This run uses the ASAP7 PDK with modified .lib files. The gates' delay, capacitance and power values were changed, so the results differ from those of the original ASAP7. The other PDK files (.lef, .gds, wire RC) are unchanged.

==> src/rtl/jk_bank_ctrl.sv <==
// jk_bank_ctrl
// Command-driven sequencer for an external bank of WIDTH JK flip-flops.
// It turns single commands (LOAD, SET, CLEAR, TOGGLE, SHL, SHR) into the
// per-cell J/K patterns and reads the bank back through q_i.
//
// Ports:
//   clk        system clock, shared with the bank cells
//   rst        synchronous active-low reset
//   cmd_valid  command present
//   cmd_ready  controller can accept a command (IDLE only)
//   cmd_op     opcode: 0 NOP, 1 LOAD, 2 SET, 3 CLEAR, 4 TOGGLE, 5 SHL, 6 SHR, 7 NOP
//   cmd_data   LOAD value / SET-CLEAR-TOGGLE mask / shift serial-in on bit 0
//   cmd_cnt    shift count (SHL/SHR only)
//   j_o, k_o   J and K inputs of the bank
//   q_i        Q outputs of the bank
//   done       one-cycle pulse when a command has completed
//   err        sticky readback error
//
// Optional feature macro: JKC_READBACK_CHECK_EN
//   When defined, a shadow of the expected bank value is kept and compared
//   with q_i when a command completes; a mismatch sets err until reset.
//   When undefined, err is tied to 0.

module jk_bank_ctrl #(
    parameter int WIDTH = 8,
    parameter int CW    = 4
) (
    input  logic             clk,
    input  logic             rst,
    input  logic             cmd_valid,
    output logic             cmd_ready,
    input  logic [2:0]       cmd_op,
    input  logic [WIDTH-1:0] cmd_data,
    input  logic [CW-1:0]    cmd_cnt,
    output logic [WIDTH-1:0] j_o,
    output logic [WIDTH-1:0] k_o,
    input  logic [WIDTH-1:0] q_i,
    output logic             done,
    output logic             err
);

    typedef enum logic [1:0] {
        IDLE = 2'd0,
        EXEC = 2'd1,
        RESP = 2'd2
    } state_t;

    localparam logic [2:0] OP_NOP    = 3'd0;
    localparam logic [2:0] OP_LOAD   = 3'd1;
    localparam logic [2:0] OP_SET    = 3'd2;
    localparam logic [2:0] OP_CLEAR  = 3'd3;
    localparam logic [2:0] OP_TOGGLE = 3'd4;
    localparam logic [2:0] OP_SHL    = 3'd5;
    localparam logic [2:0] OP_SHR    = 3'd6;

    state_t           state;
    state_t           state_nxt;
    logic [2:0]       op_q;
    logic [WIDTH-1:0] data_q;
    logic [CW-1:0]    cnt_q;

    logic             accept;
    logic             is_shift;
    logic             shift_active;
    logic             last_exec;
    logic [WIDTH-1:0] shl_src;
    logic [WIDTH-1:0] shr_src;

    // Ready is also gated by rst so a command held during reset is never taken.
    assign cmd_ready = (state == IDLE) && rst;
    assign accept    = cmd_valid && cmd_ready;
    assign done      = (state == RESP);

    assign is_shift     = (op_q == OP_SHL) || (op_q == OP_SHR);
    // A zero-count shift still spends one EXEC cycle, but with the bank holding.
    assign shift_active = is_shift && (cnt_q != '0);
    // The counter still holds the cycles remaining including the current one.
    assign last_exec    = !is_shift || (cnt_q <= CW'(1));

    // Next value of each cell when shifting, taken from its neighbour in the bank.
    assign shl_src = {q_i[WIDTH-2:0], data_q[0]};
    assign shr_src = {data_q[0], q_i[WIDTH-1:1]};

    always_ff @(posedge clk) begin
        if (!rst) begin
            state <= IDLE;
            cnt_q <= '0;
        end else begin
            state <= state_nxt;
            if (accept) begin
                cnt_q <= ((cmd_op == OP_SHL) || (cmd_op == OP_SHR)) ? cmd_cnt : '0;
            end else if ((state == EXEC) && (cnt_q != '0)) begin
                cnt_q <= cnt_q - CW'(1);
            end
        end
    end

    // The command fields need no reset: they are only looked at in EXEC/RESP,
    // which is reachable only through an accept that loads them.
    always_ff @(posedge clk) begin
        if (accept) begin
            op_q   <= cmd_op;
            data_q <= cmd_data;
        end
    end

    always_comb begin
        state_nxt = state;
        case (state)
            IDLE: if (accept)    state_nxt = EXEC;
            EXEC: if (last_exec) state_nxt = RESP;
            RESP:                state_nxt = IDLE;
            default:             state_nxt = IDLE;
        endcase
    end

    // J/K decode depends only on state, latched command and q_i.
    always_comb begin
        j_o = '0;
        k_o = '0;
        if (state == EXEC) begin
            case (op_q)
                OP_LOAD: begin
                    j_o = data_q;
                    k_o = ~data_q;
                end
                OP_SET: begin
                    j_o = data_q;
                end
                OP_CLEAR: begin
                    k_o = data_q;
                end
                OP_TOGGLE: begin
                    j_o = data_q;
                    k_o = data_q;
                end
                OP_SHL: begin
                    if (shift_active) begin
                        j_o = shl_src;
                        k_o = ~shl_src;
                    end
                end
                OP_SHR: begin
                    if (shift_active) begin
                        j_o = shr_src;
                        k_o = ~shr_src;
                    end
                end
                default: begin
                    j_o = '0;
                    k_o = '0;
                end
            endcase
        end
    end

`ifdef JKC_READBACK_CHECK_EN
    logic [WIDTH-1:0] shadow;
    logic             err_q;
    logic             mismatch;

    assign mismatch = (state == RESP) && (shadow != q_i);
    // The combinational term makes err visible already in the RESP cycle.
    assign err      = err_q | mismatch;

    // Shadow starts from the bank value at acceptance; shifts are then applied
    // one step per active EXEC cycle, exactly as the bank sees them.
    always_ff @(posedge clk) begin
        if (!rst) begin
            err_q <= 1'b0;
        end else begin
            if (accept) begin
                case (cmd_op)
                    OP_LOAD:   shadow <= cmd_data;
                    OP_SET:    shadow <= q_i | cmd_data;
                    OP_CLEAR:  shadow <= q_i & ~cmd_data;
                    OP_TOGGLE: shadow <= q_i ^ cmd_data;
                    default:   shadow <= q_i;
                endcase
            end else if ((state == EXEC) && shift_active) begin
                if (op_q == OP_SHL) begin
                    shadow <= {shadow[WIDTH-2:0], data_q[0]};
                end else begin
                    shadow <= {data_q[0], shadow[WIDTH-1:1]};
                end
            end
            if (mismatch) begin
                err_q <= 1'b1;
            end
        end
    end
`else
    assign err = 1'b0;
`endif

endmodule

==> config.mk <==
export PLATFORM = asap7
export DESIGN_NAME = jk_bank_ctrl
export DESIGN_NICKNAME = d
export VERILOG_FILES = /design/src/rtl/jk_bank_ctrl.sv
export SDC_FILE = /design/constraint.sdc
export NUM_CORES = 1
export LEC_CHECK = 0
export BC_NLDM_LIB_FILES = /design/modified/asap7sc7p5t_AO_RVT_FF_nldm_211120.lib /design/modified/asap7sc7p5t_INVBUF_RVT_FF_nldm_220122.lib /design/modified/asap7sc7p5t_OA_RVT_FF_nldm_211120.lib /design/modified/asap7sc7p5t_SIMPLE_RVT_FF_nldm_211120.lib /design/modified/asap7sc7p5t_SEQ_RVT_FF_nldm_220123.lib
export BUFFER_PORTS_ARGS = -buffer_cell BUFx2_ASAP7_75t_R
export CAP_MARGIN = 40
export CORE_MARGIN = 1.2
export CORE_UTILIZATION = 35
export CORNER = BC
export DETAILED_ROUTE_END_ITERATION = 10
export SLEW_MARGIN = 15
export SYNTH_ARGS = -nofsm -noshare
export SYNTH_HDL_FRONTEND = slang
export SYNTH_SLANG_ARGS = --single-unit
==> constraint.sdc <==
# times in ps, capacitances in fF
create_clock -name clk -period 255 [get_ports clk]
set_clock_uncertainty 20 [all_clocks]
set_input_delay 51 -clock clk [delete_from_list [all_inputs] [get_ports clk]]
set_output_delay 51 -clock clk [all_outputs]
set_load 0.5 [all_outputs]
==> asap7_excerpts/config.mk <==
# From asap7/config.mk (excerpt)
# A value set with ?= is a default, which the design's own settings replace.
export DONT_USE_CELLS          = *x1p*_ASAP7* *xp*_ASAP7*
export DONT_USE_CELLS          += SDF* ICG*
export IO_PLACER_H             ?= M4
export IO_PLACER_V             ?= M5
export PLACE_DENSITY ?= 0.60
export MIN_ROUTING_LAYER       ?= M2
export MIN_CLK_ROUTING_LAYER   ?= M4
export MAX_ROUTING_LAYER       ?= M7
==> asap7_excerpts/tech.lef <==
# From asap7/lef/asap7_tech_1x_201209.lef (excerpt)
LAYER M2
  TYPE ROUTING ;
  DIRECTION HORIZONTAL ;
  WIDTH 0.018 ;
  PITCH 0.045 0.036 ;
END M2
LAYER M3
  TYPE ROUTING ;
  DIRECTION VERTICAL ;
  PITCH 0.036 ;
  WIDTH 0.018 ;
END M3
LAYER M4
  TYPE ROUTING ;
  DIRECTION HORIZONTAL ;
  PITCH 0.048 ;
  WIDTH 0.024 ;
END M4
LAYER M5
  TYPE ROUTING ;
  DIRECTION VERTICAL ;
  PITCH 0.048 ;
  WIDTH 0.024 ;
END M5
LAYER M6
  TYPE ROUTING ;
  DIRECTION HORIZONTAL ;
  PITCH 0.064 ;
  WIDTH 0.032 ;
END M6
LAYER M7
  TYPE ROUTING ;
  DIRECTION VERTICAL ;
  PITCH 0.064 ;
  WIDTH 0.032 ;
  TYPE ROUTING ;
  DIRECTION VERTICAL ;
END M7
# From asap7/lef/asap7sc7p5t_28_R_1x_220121a.lef (excerpt)
SITE asap7sc7p5t
  CLASS CORE ;
  SIZE 0.054 BY 0.270 ;
END asap7sc7p5t
==> asap7_excerpts/setRC.tcl <==
# From asap7/setRC.tcl (excerpt)
# Resistance in kohm and capacitance in fF, per um of wire. Final timing uses extracted values instead.
set_layer_rc -layer M2 -resistance 4.62311E-02 -capacitance 1.84542E-01
set_layer_rc -layer M3 -resistance 3.63251E-02 -capacitance 1.53955E-01
set_layer_rc -layer M4 -resistance 2.03083E-02 -capacitance 1.89434E-01
set_layer_rc -layer M5 -resistance 1.93005E-02 -capacitance 1.71593E-01
set_layer_rc -layer M6 -resistance 1.18619E-02 -capacitance 1.76146E-01
set_layer_rc -layer M7 -resistance 1.25311E-02 -capacitance 1.47030E-01
set_wire_rc -signal -resistance 3.23151E-02 -capacitance 1.73323E-01
set_wire_rc -clock -resistance 5.13971E-02 -capacitance 1.44549E-01
==> asap7_excerpts/modified/cells.lib <==
/* Modified .lib (not the original ASAP7 values) */
/* Excerpt of the modified library that the flow read. It holds, for a selection of cell families,
   the type with the most total area after synthesis of run 1. Some cells of the worst setup path
   after synthesis of run 1 are included. Delay tables are given for some arcs of that path, cut to
   the rows and columns near its slews and loads. Of an arc's conditions, only those that set its
   delay on the path are kept. The other tables are samples, cut to their first index points. Units
   and nominal conditions, the same in each file, are given once. Other cells, attributes and tables
   are omitted. */
/* /design/modified/asap7sc7p5t_AO_RVT_FF_nldm_211120.lib (modified) */
library (asap7sc7p5t_AO_RVT_FF_nldm_211120) {
  delay_model : table_lookup;
  capacitive_load_unit (1,ff);
  leakage_power_unit : "1pW";
  time_unit : "1ps";
  voltage_unit : "1V";
  nom_voltage : 0.77;
  lu_table_template (delay_template_7x7_x1) {
    variable_1 : input_net_transition;
    variable_2 : total_output_net_capacitance;
  }
  cell (AO21x1_ASAP7_75t_R) {
    area : 0.08748;
    leakage_power () {
      value : 158.289;
    }
    pin (Y) {
      direction : output;
      function : "(A1 * A2) + (B)";
      timing () {
        related_pin : "A1";
        timing_sense : positive_unate;
        timing_type : combinational;
        cell_rise (delay_template_7x7_x1) {
          index_1 ("5, 10, 20");
          index_2 ("0.72, 1.44");
          values ( \
            "10.0905, 11.952", \
            "10.809, 12.6735", \
            "11.9986, 13.8972" \
          );
        }
      }
    }
    pin (A1) {
      direction : input;
      capacitance : 0.76261;
    }
    pin (A2) {
      direction : input;
      capacitance : 0.780033;
    }
    pin (B) {
      direction : input;
      capacitance : 0.780389;
    }
  }
}
/* /design/modified/asap7sc7p5t_INVBUF_RVT_FF_nldm_220122.lib (modified) */
library (asap7sc7p5t_INVBUF_RVT_FF_nldm_211120) {
  lu_table_template (delay_template_7x7_x1) {
    variable_1 : input_net_transition;
    variable_2 : total_output_net_capacitance;
  }
  cell (BUFx2_ASAP7_75t_R) {
    area : 0.0729;
    leakage_power () {
      value : 220.056;
    }
    pin (Y) {
      direction : output;
      function : "A";
    }
    pin (A) {
      direction : input;
      capacitance : 0.628976;
    }
  }
  cell (BUFx6f_ASAP7_75t_R) {
    area : 0.1458;
    pin (Y) {
      direction : output;
      function : "A";
      timing () {
        related_pin : "A";
        timing_sense : positive_unate;
        timing_type : combinational;
        cell_fall (delay_template_7x7_x1) {
          index_1 ("10, 20");
          index_2 ("2.88, 5.76, 11.52");
          values ( \
            "9.22192, 10.339, 12.244", \
            "11.344, 12.4784, 14.3485" \
          );
        }
      }
    }
    pin (A) {
      direction : input;
      capacitance : 1.45314;
    }
  }
  cell (INVx1_ASAP7_75t_R) {
    area : 0.04374;
    leakage_power () {
      value : 89.0422;
    }
    pin (Y) {
      direction : output;
      function : "!A";
      timing () {
        related_pin : "A";
        timing_sense : negative_unate;
        timing_type : combinational;
        cell_rise (delay_template_7x7_x1) {
          index_1 ("5, 10");
          index_2 ("0.72, 1.44");
          values ( \
            "4.89066, 6.75026", \
            "6.28242, 8.33379" \
          );
        }
      }
    }
    pin (A) {
      direction : input;
      capacitance : 0.902505;
    }
  }
}
/* /design/modified/asap7sc7p5t_OA_RVT_FF_nldm_211120.lib (modified) */
library (asap7sc7p5t_OA_RVT_FF_nldm_211120) {
  lu_table_template (delay_template_7x7_x1) {
    variable_1 : input_net_transition;
    variable_2 : total_output_net_capacitance;
  }
  power_lut_template (power_template_7x7_x1) {
    variable_1 : input_transition_time;
    variable_2 : total_output_net_capacitance;
  }
  cell (OA211x2_ASAP7_75t_R) {
    area : 0.11664;
    pin (Y) {
      direction : output;
      function : "(A1 * B * C) + (A2 * B * C)";
      timing () {
        related_pin : "B";
        timing_sense : positive_unate;
        timing_type : combinational;
        when : "(A1 * A2 * C)";
        cell_fall (delay_template_7x7_x1) {
          index_1 ("5, 10, 20");
          index_2 ("1.44, 2.88");
          values ( \
            "18.411, 20.4839", \
            "19.5512, 21.6217", \
            "21.8032, 23.8766" \
          );
        }
      }
    }
    pin (A1) {
      direction : input;
      capacitance : 0.546578;
    }
    pin (A2) {
      direction : input;
      capacitance : 0.576123;
    }
    pin (B) {
      direction : input;
      capacitance : 0.441387;
    }
    pin (C) {
      direction : input;
      capacitance : 0.451734;
    }
  }
  cell (OAI22x1_ASAP7_75t_R) {
    area : 0.1458;
    leakage_power () {
      value : 324.211;
    }
    pin (Y) {
      direction : output;
      function : "(!A1 * !A2) + (!B1 * !B2)";
      internal_power () {
        related_pin : "B2";
        when : "(!A1 * A2 * !B1)";
        rise_power (power_template_7x7_x1) {
          index_1 ("5, 10, 20");
          index_2 ("0.72, 1.44");
          values ( \
            "0.337742, 0.338638", \
            "0.331954, 0.332231", \
            "0.33091, 0.331581" \
          );
        }
      }
    }
    pin (A1) {
      direction : input;
      capacitance : 1.20962;
    }
    pin (A2) {
      direction : input;
      capacitance : 1.34854;
    }
    pin (B1) {
      direction : input;
      capacitance : 1.11543;
    }
    pin (B2) {
      direction : input;
      capacitance : 1.26175;
    }
  }
}
/* /design/modified/asap7sc7p5t_SIMPLE_RVT_FF_nldm_211120.lib (modified) */
library (asap7sc7p5t_SIMPLE_RVT_FF_nldm_250407) {
  lu_table_template (delay_template_7x7) {
    variable_1 : input_net_transition;
    variable_2 : total_output_net_capacitance;
  }
  power_lut_template (power_template_7x7) {
    variable_1 : input_transition_time;
    variable_2 : total_output_net_capacitance;
  }
  cell (AND3x1_ASAP7_75t_R) {
    area : 0.08748;
    cell_leakage_power : 98.6579;
    leakage_power () {
      value : 98.6579;
    }
    pin (Y) {
      direction : output;
      function : "(A * B * C)";
      internal_power () {
        related_pin : "C";
        rise_power (power_template_7x7) {
          index_1 ("5, 10");
          index_2 ("0.72, 1.44, 2.88");
          values ( \
            "0.239003, 0.245493, 0.253325", \
            "0.231955, 0.238376, 0.246232" \
          );
        }
      }
    }
    pin (A) {
      direction : input;
      capacitance : 0.862385;
    }
    pin (B) {
      direction : input;
      capacitance : 0.80843;
    }
    pin (C) {
      direction : input;
      capacitance : 0.85195;
    }
  }
  cell (AND4x1_ASAP7_75t_R) {
    area : 0.10206;
    pin (Y) {
      direction : output;
      function : "(A * B * C * D)";
      timing () {
        related_pin : "A";
        timing_sense : positive_unate;
        timing_type : combinational;
        cell_fall (delay_template_7x7) {
          index_1 ("20, 40");
          index_2 ("0.72, 1.44, 2.88, 5.76");
          values ( \
            "14.9345, 16.9833, 20.642, 27.5989", \
            "18.3141, 20.4311, 24.1727, 31.1943" \
          );
        }
      }
    }
    pin (A) {
      direction : input;
      capacitance : 0.868019;
    }
    pin (B) {
      direction : input;
      capacitance : 0.810294;
    }
    pin (C) {
      direction : input;
      capacitance : 0.807987;
    }
    pin (D) {
      direction : input;
      capacitance : 0.831674;
    }
  }
  cell (NAND2x1_ASAP7_75t_R) {
    area : 0.08748;
    cell_leakage_power : 95.6599;
    leakage_power () {
      value : 95.6599;
    }
    pin (Y) {
      direction : output;
      function : "(!A) + (!B)";
      timing () {
        related_pin : "A";
        timing_sense : negative_unate;
        timing_type : combinational;
        cell_rise (delay_template_7x7) {
          index_1 ("5, 10");
          index_2 ("0.72, 1.44");
          values ( \
            "6.7468, 8.48876", \
            "8.17276, 9.92513" \
          );
        }
      }
    }
    pin (A) {
      direction : input;
      capacitance : 1.06819;
    }
    pin (B) {
      direction : input;
      capacitance : 1.06974;
    }
  }
  cell (NOR2x1_ASAP7_75t_R) {
    area : 0.08748;
    cell_leakage_power : 90.8283;
    leakage_power () {
      value : 90.8283;
    }
    pin (Y) {
      direction : output;
      function : "(!A * !B)";
      timing () {
        related_pin : "A";
        timing_sense : negative_unate;
        timing_type : combinational;
        cell_rise (delay_template_7x7) {
          index_1 ("5, 10");
          index_2 ("0.72, 1.44");
          values ( \
            "5.62883, 7.19599", \
            "6.63989, 8.25707" \
          );
        }
      }
    }
    pin (A) {
      direction : input;
      capacitance : 1.49253;
    }
    pin (B) {
      direction : input;
      capacitance : 1.51274;
    }
  }
  cell (OR4x1_ASAP7_75t_R) {
    area : 0.10206;
    cell_leakage_power : 99.7035;
    leakage_power () {
      value : 99.7035;
    }
    pin (Y) {
      direction : output;
      function : "(A) + (B) + (C) + (D)";
    }
    pin (A) {
      direction : input;
      capacitance : 0.972256;
    }
    pin (B) {
      direction : input;
      capacitance : 0.908195;
    }
    pin (C) {
      direction : input;
      capacitance : 0.906254;
    }
    pin (D) {
      direction : input;
      capacitance : 0.933056;
    }
  }
  cell (OR4x2_ASAP7_75t_R) {
    area : 0.11664;
    pin (Y) {
      direction : output;
      function : "(A) + (B) + (C) + (D)";
      timing () {
        related_pin : "D";
        timing_sense : positive_unate;
        timing_type : combinational;
        cell_fall (delay_template_7x7) {
          index_1 ("5, 10");
          index_2 ("2.88, 5.76");
          values ( \
            "29.3017, 33.7072", \
            "29.9789, 34.3807" \
          );
        }
      }
    }
    pin (A) {
      direction : input;
      capacitance : 0.97229;
    }
    pin (B) {
      direction : input;
      capacitance : 0.908676;
    }
    pin (C) {
      direction : input;
      capacitance : 0.905291;
    }
    pin (D) {
      direction : input;
      capacitance : 0.931978;
    }
  }
  cell (TIELOx1_ASAP7_75t_R) {
    area : 0.04374;
    cell_leakage_power : 3.00856;
    leakage_power () {
      value : 3.00856;
    }
    pin (L) {
      direction : output;
      function : "0";
    }
  }
  cell (XOR2x2_ASAP7_75t_R) {
    area : 0.16038;
    cell_leakage_power : 263.392;
    leakage_power () {
      value : 263.392;
    }
    pin (Y) {
      direction : output;
      function : "(A * !B) + (!A * B)";
      timing () {
        related_pin : "A";
        timing_sense : non_unate;
        timing_type : combinational;
        cell_rise (delay_template_7x7) {
          index_1 ("5, 10, 20");
          index_2 ("1.44, 2.88, 5.76");
          values ( \
            "16.4296, 18.2684, 21.3985", \
            "17.4733, 19.315, 22.4444", \
            "19.2883, 21.1315, 24.263" \
          );
        }
      }
    }
    pin (A) {
      direction : input;
      capacitance : 0.995826;
    }
    pin (B) {
      direction : input;
      capacitance : 1.08174;
    }
  }
}
/* /design/modified/asap7sc7p5t_SEQ_RVT_FF_nldm_220123.lib (modified) */
library (asap7sc7p5t_SEQ_RVT_FF_nldm_220123) {
  lu_table_template (delay_template_7x7) {
    variable_1 : input_net_transition;
    variable_2 : total_output_net_capacitance;
  }
  power_lut_template (passive_power_template_7x1) {
    variable_1 : input_transition_time;
  }
  cell (DFFHQNx1_ASAP7_75t_R) {
    area : 0.2916;
    leakage_power () {
      value : 317.973;
    }
    pin (QN) {
      direction : output;
      function : "IQN";
      timing () {
        related_pin : "CLK";
        timing_sense : non_unate;
        timing_type : rising_edge;
        cell_fall (delay_template_7x7) {
          index_1 ("5, 10, 20");
          index_2 ("2.88, 5.76, 11.52");
          values ( \
            "30.7585, 37.3149, 48.2503", \
            "31.8903, 38.446, 49.3705", \
            "33.8956, 40.4534, 51.4004" \
          );
        }
      }
    }
    pin (CLK) {
      direction : input;
      capacitance : 0.683833;
      internal_power () {
        when : "(!D * !QN)";
        fall_power (passive_power_template_7x1) {
          index_1 ("5, 10, 20");
          values ( \
            "0.82483, 0.818172, 0.812246" \
          );
        }
      }
    }
    pin (D) {
      direction : input;
      capacitance : 0.813968;
    }
    ff (IQN,IQNN) {
      clocked_on : "CLK";
      next_state : "!D";
    }
  }
}
(results with the modified .lib)
**Cells and area after synthesis of run 1, for the excerpt's cell types**

Cells by type:

| library cell | number | area of all instances (sq um) |
|---|---|---|
| DFFHQNx1 | 17 | 4.957 |
| OAI22x1 | 10 | 1.458 |
| AND3x1 | 16 | 1.400 |
| AO21x1 | 13 | 1.137 |
| INVx1 | 23 | 1.006 |
| BUFx2 | 12 | 0.875 |
| NAND2x1 | 10 | 0.875 |
| OA211x2 | 7 | 0.816 |
| BUFx6f | 5 | 0.729 |
| OR4x1 | 7 | 0.714 |
| XOR2x2 | 3 | 0.481 |
| NOR2x1 | 5 | 0.437 |
| OR4x2 | 2 | 0.233 |
| AND4x1 | 2 | 0.204 |
| TIELOx1 | 1 | 0.044 |
| types not in the excerpt (20) | 58 | 6.780 |
| total | 191 | 22.147 |

**Worst setup path after synthesis of run 1, arc by arc**

Ideal clock, no wire load.

- Path type: register -> output
- Clock arrival at the launching flip-flop: 0.0 ps

Arcs:

| library cell | timing arc | edge in and out | input transition (ps) | load (fF) | arc delay (ps) | output arrival (ps) |
|---|---|---|---|---|---|---|
| DFFHQNx1 | CLK to QN | rise to fall | 0.0 | 4.90 | 34.2 | 34.2 |
| AND4x1 | A to Y | fall to fall | 25.3 | 1.45 | 17.9 | 52.2 |
| BUFx6f | A to Y | fall to fall | 10.2 | 9.56 | 11.6 | 63.8 |
| OR4x2 | D to Y | fall to fall | 8.0 | 3.92 | 31.3 | 95.1 |
| BUFx6f | A to Y | fall to fall | 15.6 | 8.43 | 12.4 | 107.5 |
| OA211x2 | B to Y | fall to fall | 7.4 | 1.25 | 18.7 | 126.2 |
| OAI22x1 | B2 to Y | fall to rise | 7.8 | 0.50 | 6.7 | 132.9 |

- Data arrival time: 132.9 ps
- Required time: 184.0 ps
- Setup slack: 51.1 ps

(results with the modified .lib)
==> results_dict.tcl, run 1 <==
set metrics [dict create \
    netlist.area_leader.share_pct 22.4 \
    tns_ps 0 \
    drive_gt1_share_pct 43.7 \
    setup_viol 0 \
    final_cells 287 \
    cts_hold_buf 0 \
    drtIter0Drc 31 \
    worst-setup-path-type "register to output port" \
    relSlewSlack_pct 81.4 \
    synth_comb_area_leader "compound AO/OA/AOI/OAI gates" \
    antennaDiodeCount 0 \
    die-height_um 10.4 \
    groute.usage.overall_pct 5.92 \
    routed_wire_length_per_instance_um 1.81 \
    min_period_ps 248 \
    routed_via_density 6.43 \
    hold_path.class "input pin to register" \
    cts_tree "done" \
    hold_ws_ps 15.6 \
    vias 1845 \
    final_cell_mix "BUFx2, INVx1, DFFHQNx1, AND3x1, AO21x1" \
    synthesis.nets 217 \
    port_buffers 43 \
    clk_pin_slew_ps 18 \
    post-dp-hpwl_um 426 \
    ys_warn_count 1 \
    synthAdderAreaFrac_pct 0 \
    synth_cells 191 \
    status "finished clean" \
    endpoint_kind "output port" \
    cap_violations 0 \
    mostFrequentLayoutCell "BUFx2" \
    synth_cell_types 35 \
    tightest_slew_ps 59.4 \
    cp.arrival_ps 177 \
    wirelength_um 520 \
    synth_compound_area_share_pct 32.1 \
    core_area_um2 59.6 \
    grt_pass1_vias 1809 \
    fp.dieArea_um2 107 \
    rr_startpoint "state[1]" \
    hold_viol 0 \
    die_x_um 10.4 \
    dp.cells 283 \
    cts_buffer_depth 2 \
    syn_area_um2 22.1 \
    crit_path_max_fanout 6 \
    synth_area_per_cell_um2 0.116 \
    grt_max_degree 18 \
    synth_xor_area_share_pct 4.41 \
    rsz0062_at_grt "false" \
    ys_ff_latch 17 \
    gp_congestion 0.558 \
    critPathRequiredTime_ps 184 \
    grt_pass1_wl_um 840 \
    synth_area_leaders "DFFHQNx1, OAI22x1, AND3x1" \
    route.detailed.drc 0 \
    cts.sinks 17 \
    nets 258 \
    max_freq_mhz 4040 \
    min_from "cmd_cnt[3]" \
    cts_root_buf "BUFx2" \
    p_per_area_nw_per_um2 13700 \
    ys.flop_type "DFFHQNx1" \
    pin_count 45 \
    cts_max_level 1 \
    insertion_delay_ps 24 \
    synth_simple_gate_area_share_pct 28.9 \
    first_pass_iters 2 \
    overflow 0 \
    synthArstFlopShare_pct 0 \
    yosysTopAreaCell "DFFHQNx1" \
    ir_worst_vdd_mv 2.73 \
    slew_viol_final 0 \
    critPathLaunch "cnt_q[0]" \
    period_share_pct 97.2 \
    area_growth_pct 19.8 \
    initial_core_util_pct 37.2 \
    crit_path_start_kind "register" \
    ant_nets 0 \
    rows 28 \
    numCtsBuffers 3 \
    p_leak_uw 0.0349 \
    yosysSeqAreaShare_pct 22.4 \
]
[kinds of logic (layout without fill, tap and decap cells)]
logic type	Yosys count	in the layout
XOR/XNOR	6	6
flip-flops	17	17
other	1	1
buffers and inverters	41	81
AO/OA/AOI/OAI	60	60
AND/OR/NAND/NOR	66	66
[registers in the layout, indices dropped and copies added (netlist names)]
signal	cells
op_q	3
cnt_q	4
data_q	8
state	2
[cell type report]
class / count / area, um2
Fill cell: 364 / 33.1
Multi-Input combinational cell: 132 / 14.5
Sequential cell: 17 / 4.96
Timing Repair Buffer: 53 / 4.01
Tap cell: 56 / 1.63
Inverter: 24 / 1.06
Clock buffer: 4 / 0.321
Tie cell: 1 / 0.0437
[critical path, cell delays in order, from the launching register on]
cell and delay (ps):
DFFHQNx1 40, AND4x2 38, BUFx3 15, OR3x2 20
NOR2x1 10, AO221x1 19, BUFx2 9
[routing by layer]
| metal | up-vias | wire length [um] | global-route usage (%) |
|---|---|---|---|
| M1 | 766 | - | - |
| M2 | 960 | 234 | 14.4 |
| M3 | 99 | 221 | 10.2 |
| M4 | 20 | 40 | 1.85 |
| M5 | 0 | 24 | 2.53 |
| M6 | 0 | 0 | 0 |
| M7 | - | 0 | 0 |
[stage by stage]
| stage | area [um2] | worst slack, ps | util, % | total power (uW) |
|---|---|---|---|---|
| 4_1_cts | 26.5 | 4.70 | 44.5 | 365 |
| 6_report | 26.5 | 7.26 | 44.5 | 365 |
| 2_1_floorplan | 22.1 | 51.1 | - | 274 |
| 3_5_place_dp | 26.2 | 32.0 | 43.9 | 302 |
| 5_1_grt | 26.5 | 1.09 | 44.5 | 376 |
| 3_3_place_gp | 26.2 | 33.3 | 43.9 | 302 |
[worst paths after layout]
path / end / slack (ps) / cells after the start
worst min-delay path: cnt_q[3] / 16 / 2
worst min register to register: cnt_q[3] / 22 / 2
worst max-delay path: k_o[6] / 7 / 6
worst max register to register: cnt_q[0] / 74 / 4
[what timing repair did]
item | 4_1_cts | 5_1_grt
endpoints found under the setup margin | 0 | 4
setup buffers | 0 | 0
resized for setup | 0 | 2
hold endpoints to repair | 0 | 0
[where the power goes]
group	switching, uW	total (uW)	internal (uW)	leakage (uW)
clock network	38.1	66.3	28.2	0.000523
logic	91.0	152	61.2	0.0287
registers	13.6	146	132	0.00571
total	143	365	222	0.0349
[cells in the mapped netlist (3+ instances only)]
| cell | n |
|---|---|
| AND2x2 | 3 |
| OR2x2 | 4 |
| XOR2x2 | 3 |
| INVx1 | 23 |
| OR3x1 | 8 |
| NAND2x1 | 10 |
| OR5x1 | 3 |
| OR4x1 | 7 |
| DFFHQNx1 | 17 |
| AO21x1 | 13 |
| OA21x2 | 11 |
| AO32x1 | 4 |
| AOI21x1 | 3 |
| OAI21x1 | 4 |
| AND3x1 | 16 |
| OAI22x1 | 10 |
| BUFx6f | 5 |
| BUFx2 | 12 |
| OA211x2 | 7 |
| NOR2x1 | 5 |
(Power assumes the default switching activity.)
==> run 2, diff against run 1 <==
==> constraint.sdc (replaced) <==
# times in ps, capacitances in fF
create_clock -name clk -period 310 [get_ports clk]
set_clock_uncertainty 20 [all_clocks]
set_input_delay 62 -clock clk [delete_from_list [all_inputs] [get_ports clk]]
set_output_delay 62 -clock clk [all_outputs]
set_load 0.5 [all_outputs]
(results with the modified .lib)
==> run 2 against run 1 <==
Combinational power is 20% lower. Flip-flop and latch count stayed put. Non-clock buffer count is 3 lower. Die area stayed put. Wire length is 0.58% lower. Critical endpoint is now k_o[5]. Largest power group is now sequential cells.
==> results_dict.tcl, run 2 (synthesized netlist as in run 1, its figures left out) <==
set metrics [dict create \
    slew_viol_final 0 \
    p_leak_uw 0.0340 \
    pin_count 45 \
    area_growth_pct 18.3 \
    post-dp-hpwl_um 413 \
    route.m3.wl_um 225 \
    dr_wl_m4_um 40 \
    mostFrequentLayoutCell "BUFx2" \
    final_cell_mix "BUFx2, INVx1, DFFHQNx1, AND3x1, AO21x1" \
    final_cells 284 \
    wl_m2_um 227 \
    cts_resized 0 \
    m2_usage_pct 14.6 \
    die-height_um 10.4 \
    cts_max_level 1 \
    rsz0062_at_grt "false" \
    antennaDiodeCount 0 \
    fin_ws_ps 43.9 \
    intPower_uw 173 \
    ant_nets 0 \
    crit_path_start_kind "register" \
    clk_pin_slew_ps 20 \
    hold_ws_ps 22.2 \
    overflow 0 \
    first_pass_iters 4 \
    switching_power_uw 119 \
    insertion_delay_ps 24 \
    vias 1859 \
    cts_tree "done" \
    largest_reg_flops 8 \
    initial_core_util_pct 37.2 \
    ir_worst_vdd_mv 2.17 \
    rrSetupSlack_ps 124 \
    rows 28 \
    largest_registers "data_q (8), cnt_q (4), op_q (3)" \
    seqPwrFrac_pct 41.5 \
    tightest_slew_ps 61.0 \
    crit_slowest_cell "OR5x1" \
    busiest_layer "M2" \
    p_sw_share_pct 40.8 \
    critPathRequiredTime_ps 228 \
    cap_violations 0 \
    die_x_um 10.4 \
    nets 255 \
    groute.usage.overall_pct 5.83 \
    crit_path_max_fanout 10 \
    wirelength_um 517 \
    max_freq_mhz 3760 \
    cts_buffer_depth 2 \
    m4_usage_pct 1.37 \
    final_util_pct 44.0 \
    route.detailed.drc 0 \
    hold_path.class "register to register" \
    numCtsBuffers 3 \
    hold_viol 0 \
    cts_root_buf "BUFx2" \
    worst-setup-path-type "register to output port" \
    drtIter0Drc 46 \
    routed_via_density 6.55 \
    period_share_pct 85.8 \
    core_area_um2 59.6 \
    p_per_area_nw_per_um2 11200 \
    setup_viol 0 \
    cp.arrival_ps 184 \
    grt_pass1_vias 1706 \
    cts.sinks 17 \
    port_buffers 43 \
    min_period_ps 266 \
    cts_setup_buffers 0 \
    grt_max_degree 19 \
    status "finished clean" \
    fp.dieArea_um2 107 \
    top_register "data_q" \
    pre_cts_slack_ps 72.7 \
    gp_congestion 0.554 \
    dp.cells 280 \
    power_frac_comb_pct 41.6 \
    grtUsagem3_pct 9.95 \
    relSlewSlack_pct 80.9 \
    endpoint_kind "output port" \
    routed_wire_length_per_instance_um 1.82 \
    tns_ps 0 \
    power.share.clock_pct 16.9 \
    path_cells "BUFx3 -> OR2x2 -> OR5x1 -> OA22x2 -> OAI21x1 -> BUFx2" \
    critPathMaxStageDelay_ps 48 \
    cts_hold_buf 0 \
    drive_gt1_share_pct 42.1 \
    grt_pass1_wl_um 829 \
]
[run 2: metrics by stage]
| stage | power (uW) | cell area, um2 |
|---|---|---|
| 4_1_cts | 293 | 26.2 |
| 3_3_place_gp | 246 | 25.9 |
| 5_1_grt | 302 | 26.2 |
| 3_5_place_dp | 246 | 25.9 |
| 6_report | 293 | 26.2 |
| 2_1_floorplan | 226 | 22.1 |
[run 2: layout make-up]
type / instances / area, um2
timing repair buffer: 50 / 3.75
clock inverter: 1 / 0.0583
sequential: 17 / 4.96
clock buffer: 3 / 0.219
multi-input combinational: 132 / 14.5
fill: 336 / 33.4
inverter: 24 / 1.06
tap: 56 / 1.63
tie: 1 / 0.0437
[run 2: critical path: cells and delay by family, from the launching register on]
family | cells | cell delay, ps
compound gates | 2 | 24
buf+inv | 2 | 27
flops | 1 | 41
simple gates | 2 | 64
[run 2: routing by layer]
layer  share of wire (%)  vias up
M1                     -      760
M2                    44      980
M3                    44       98
M4                   7.7       21
M5                   4.6        0
M6                     0        0
M7                     0        -
[run 2: final timing paths]
path,from,end,cells after the start
setup / recovery,op_q[1],k_o[5],6
hold / removal,cnt_q[3],cnt_q[3],2
setup reg to reg,state[0],cnt_q[1],4
hold reg to reg,cnt_q[3],cnt_q[3],2
[run 2: power groups by stage]
stage                     Sequential, uW  Clock [uW]  Combinational (uW)
final                                122        49.4                 122
after CTS                            122        50.0                 122
after global routing                 122        52.4                 127
after global placement               125           0                 122
after detailed placement             125           0                 122
after floorplan                      122           0                 104
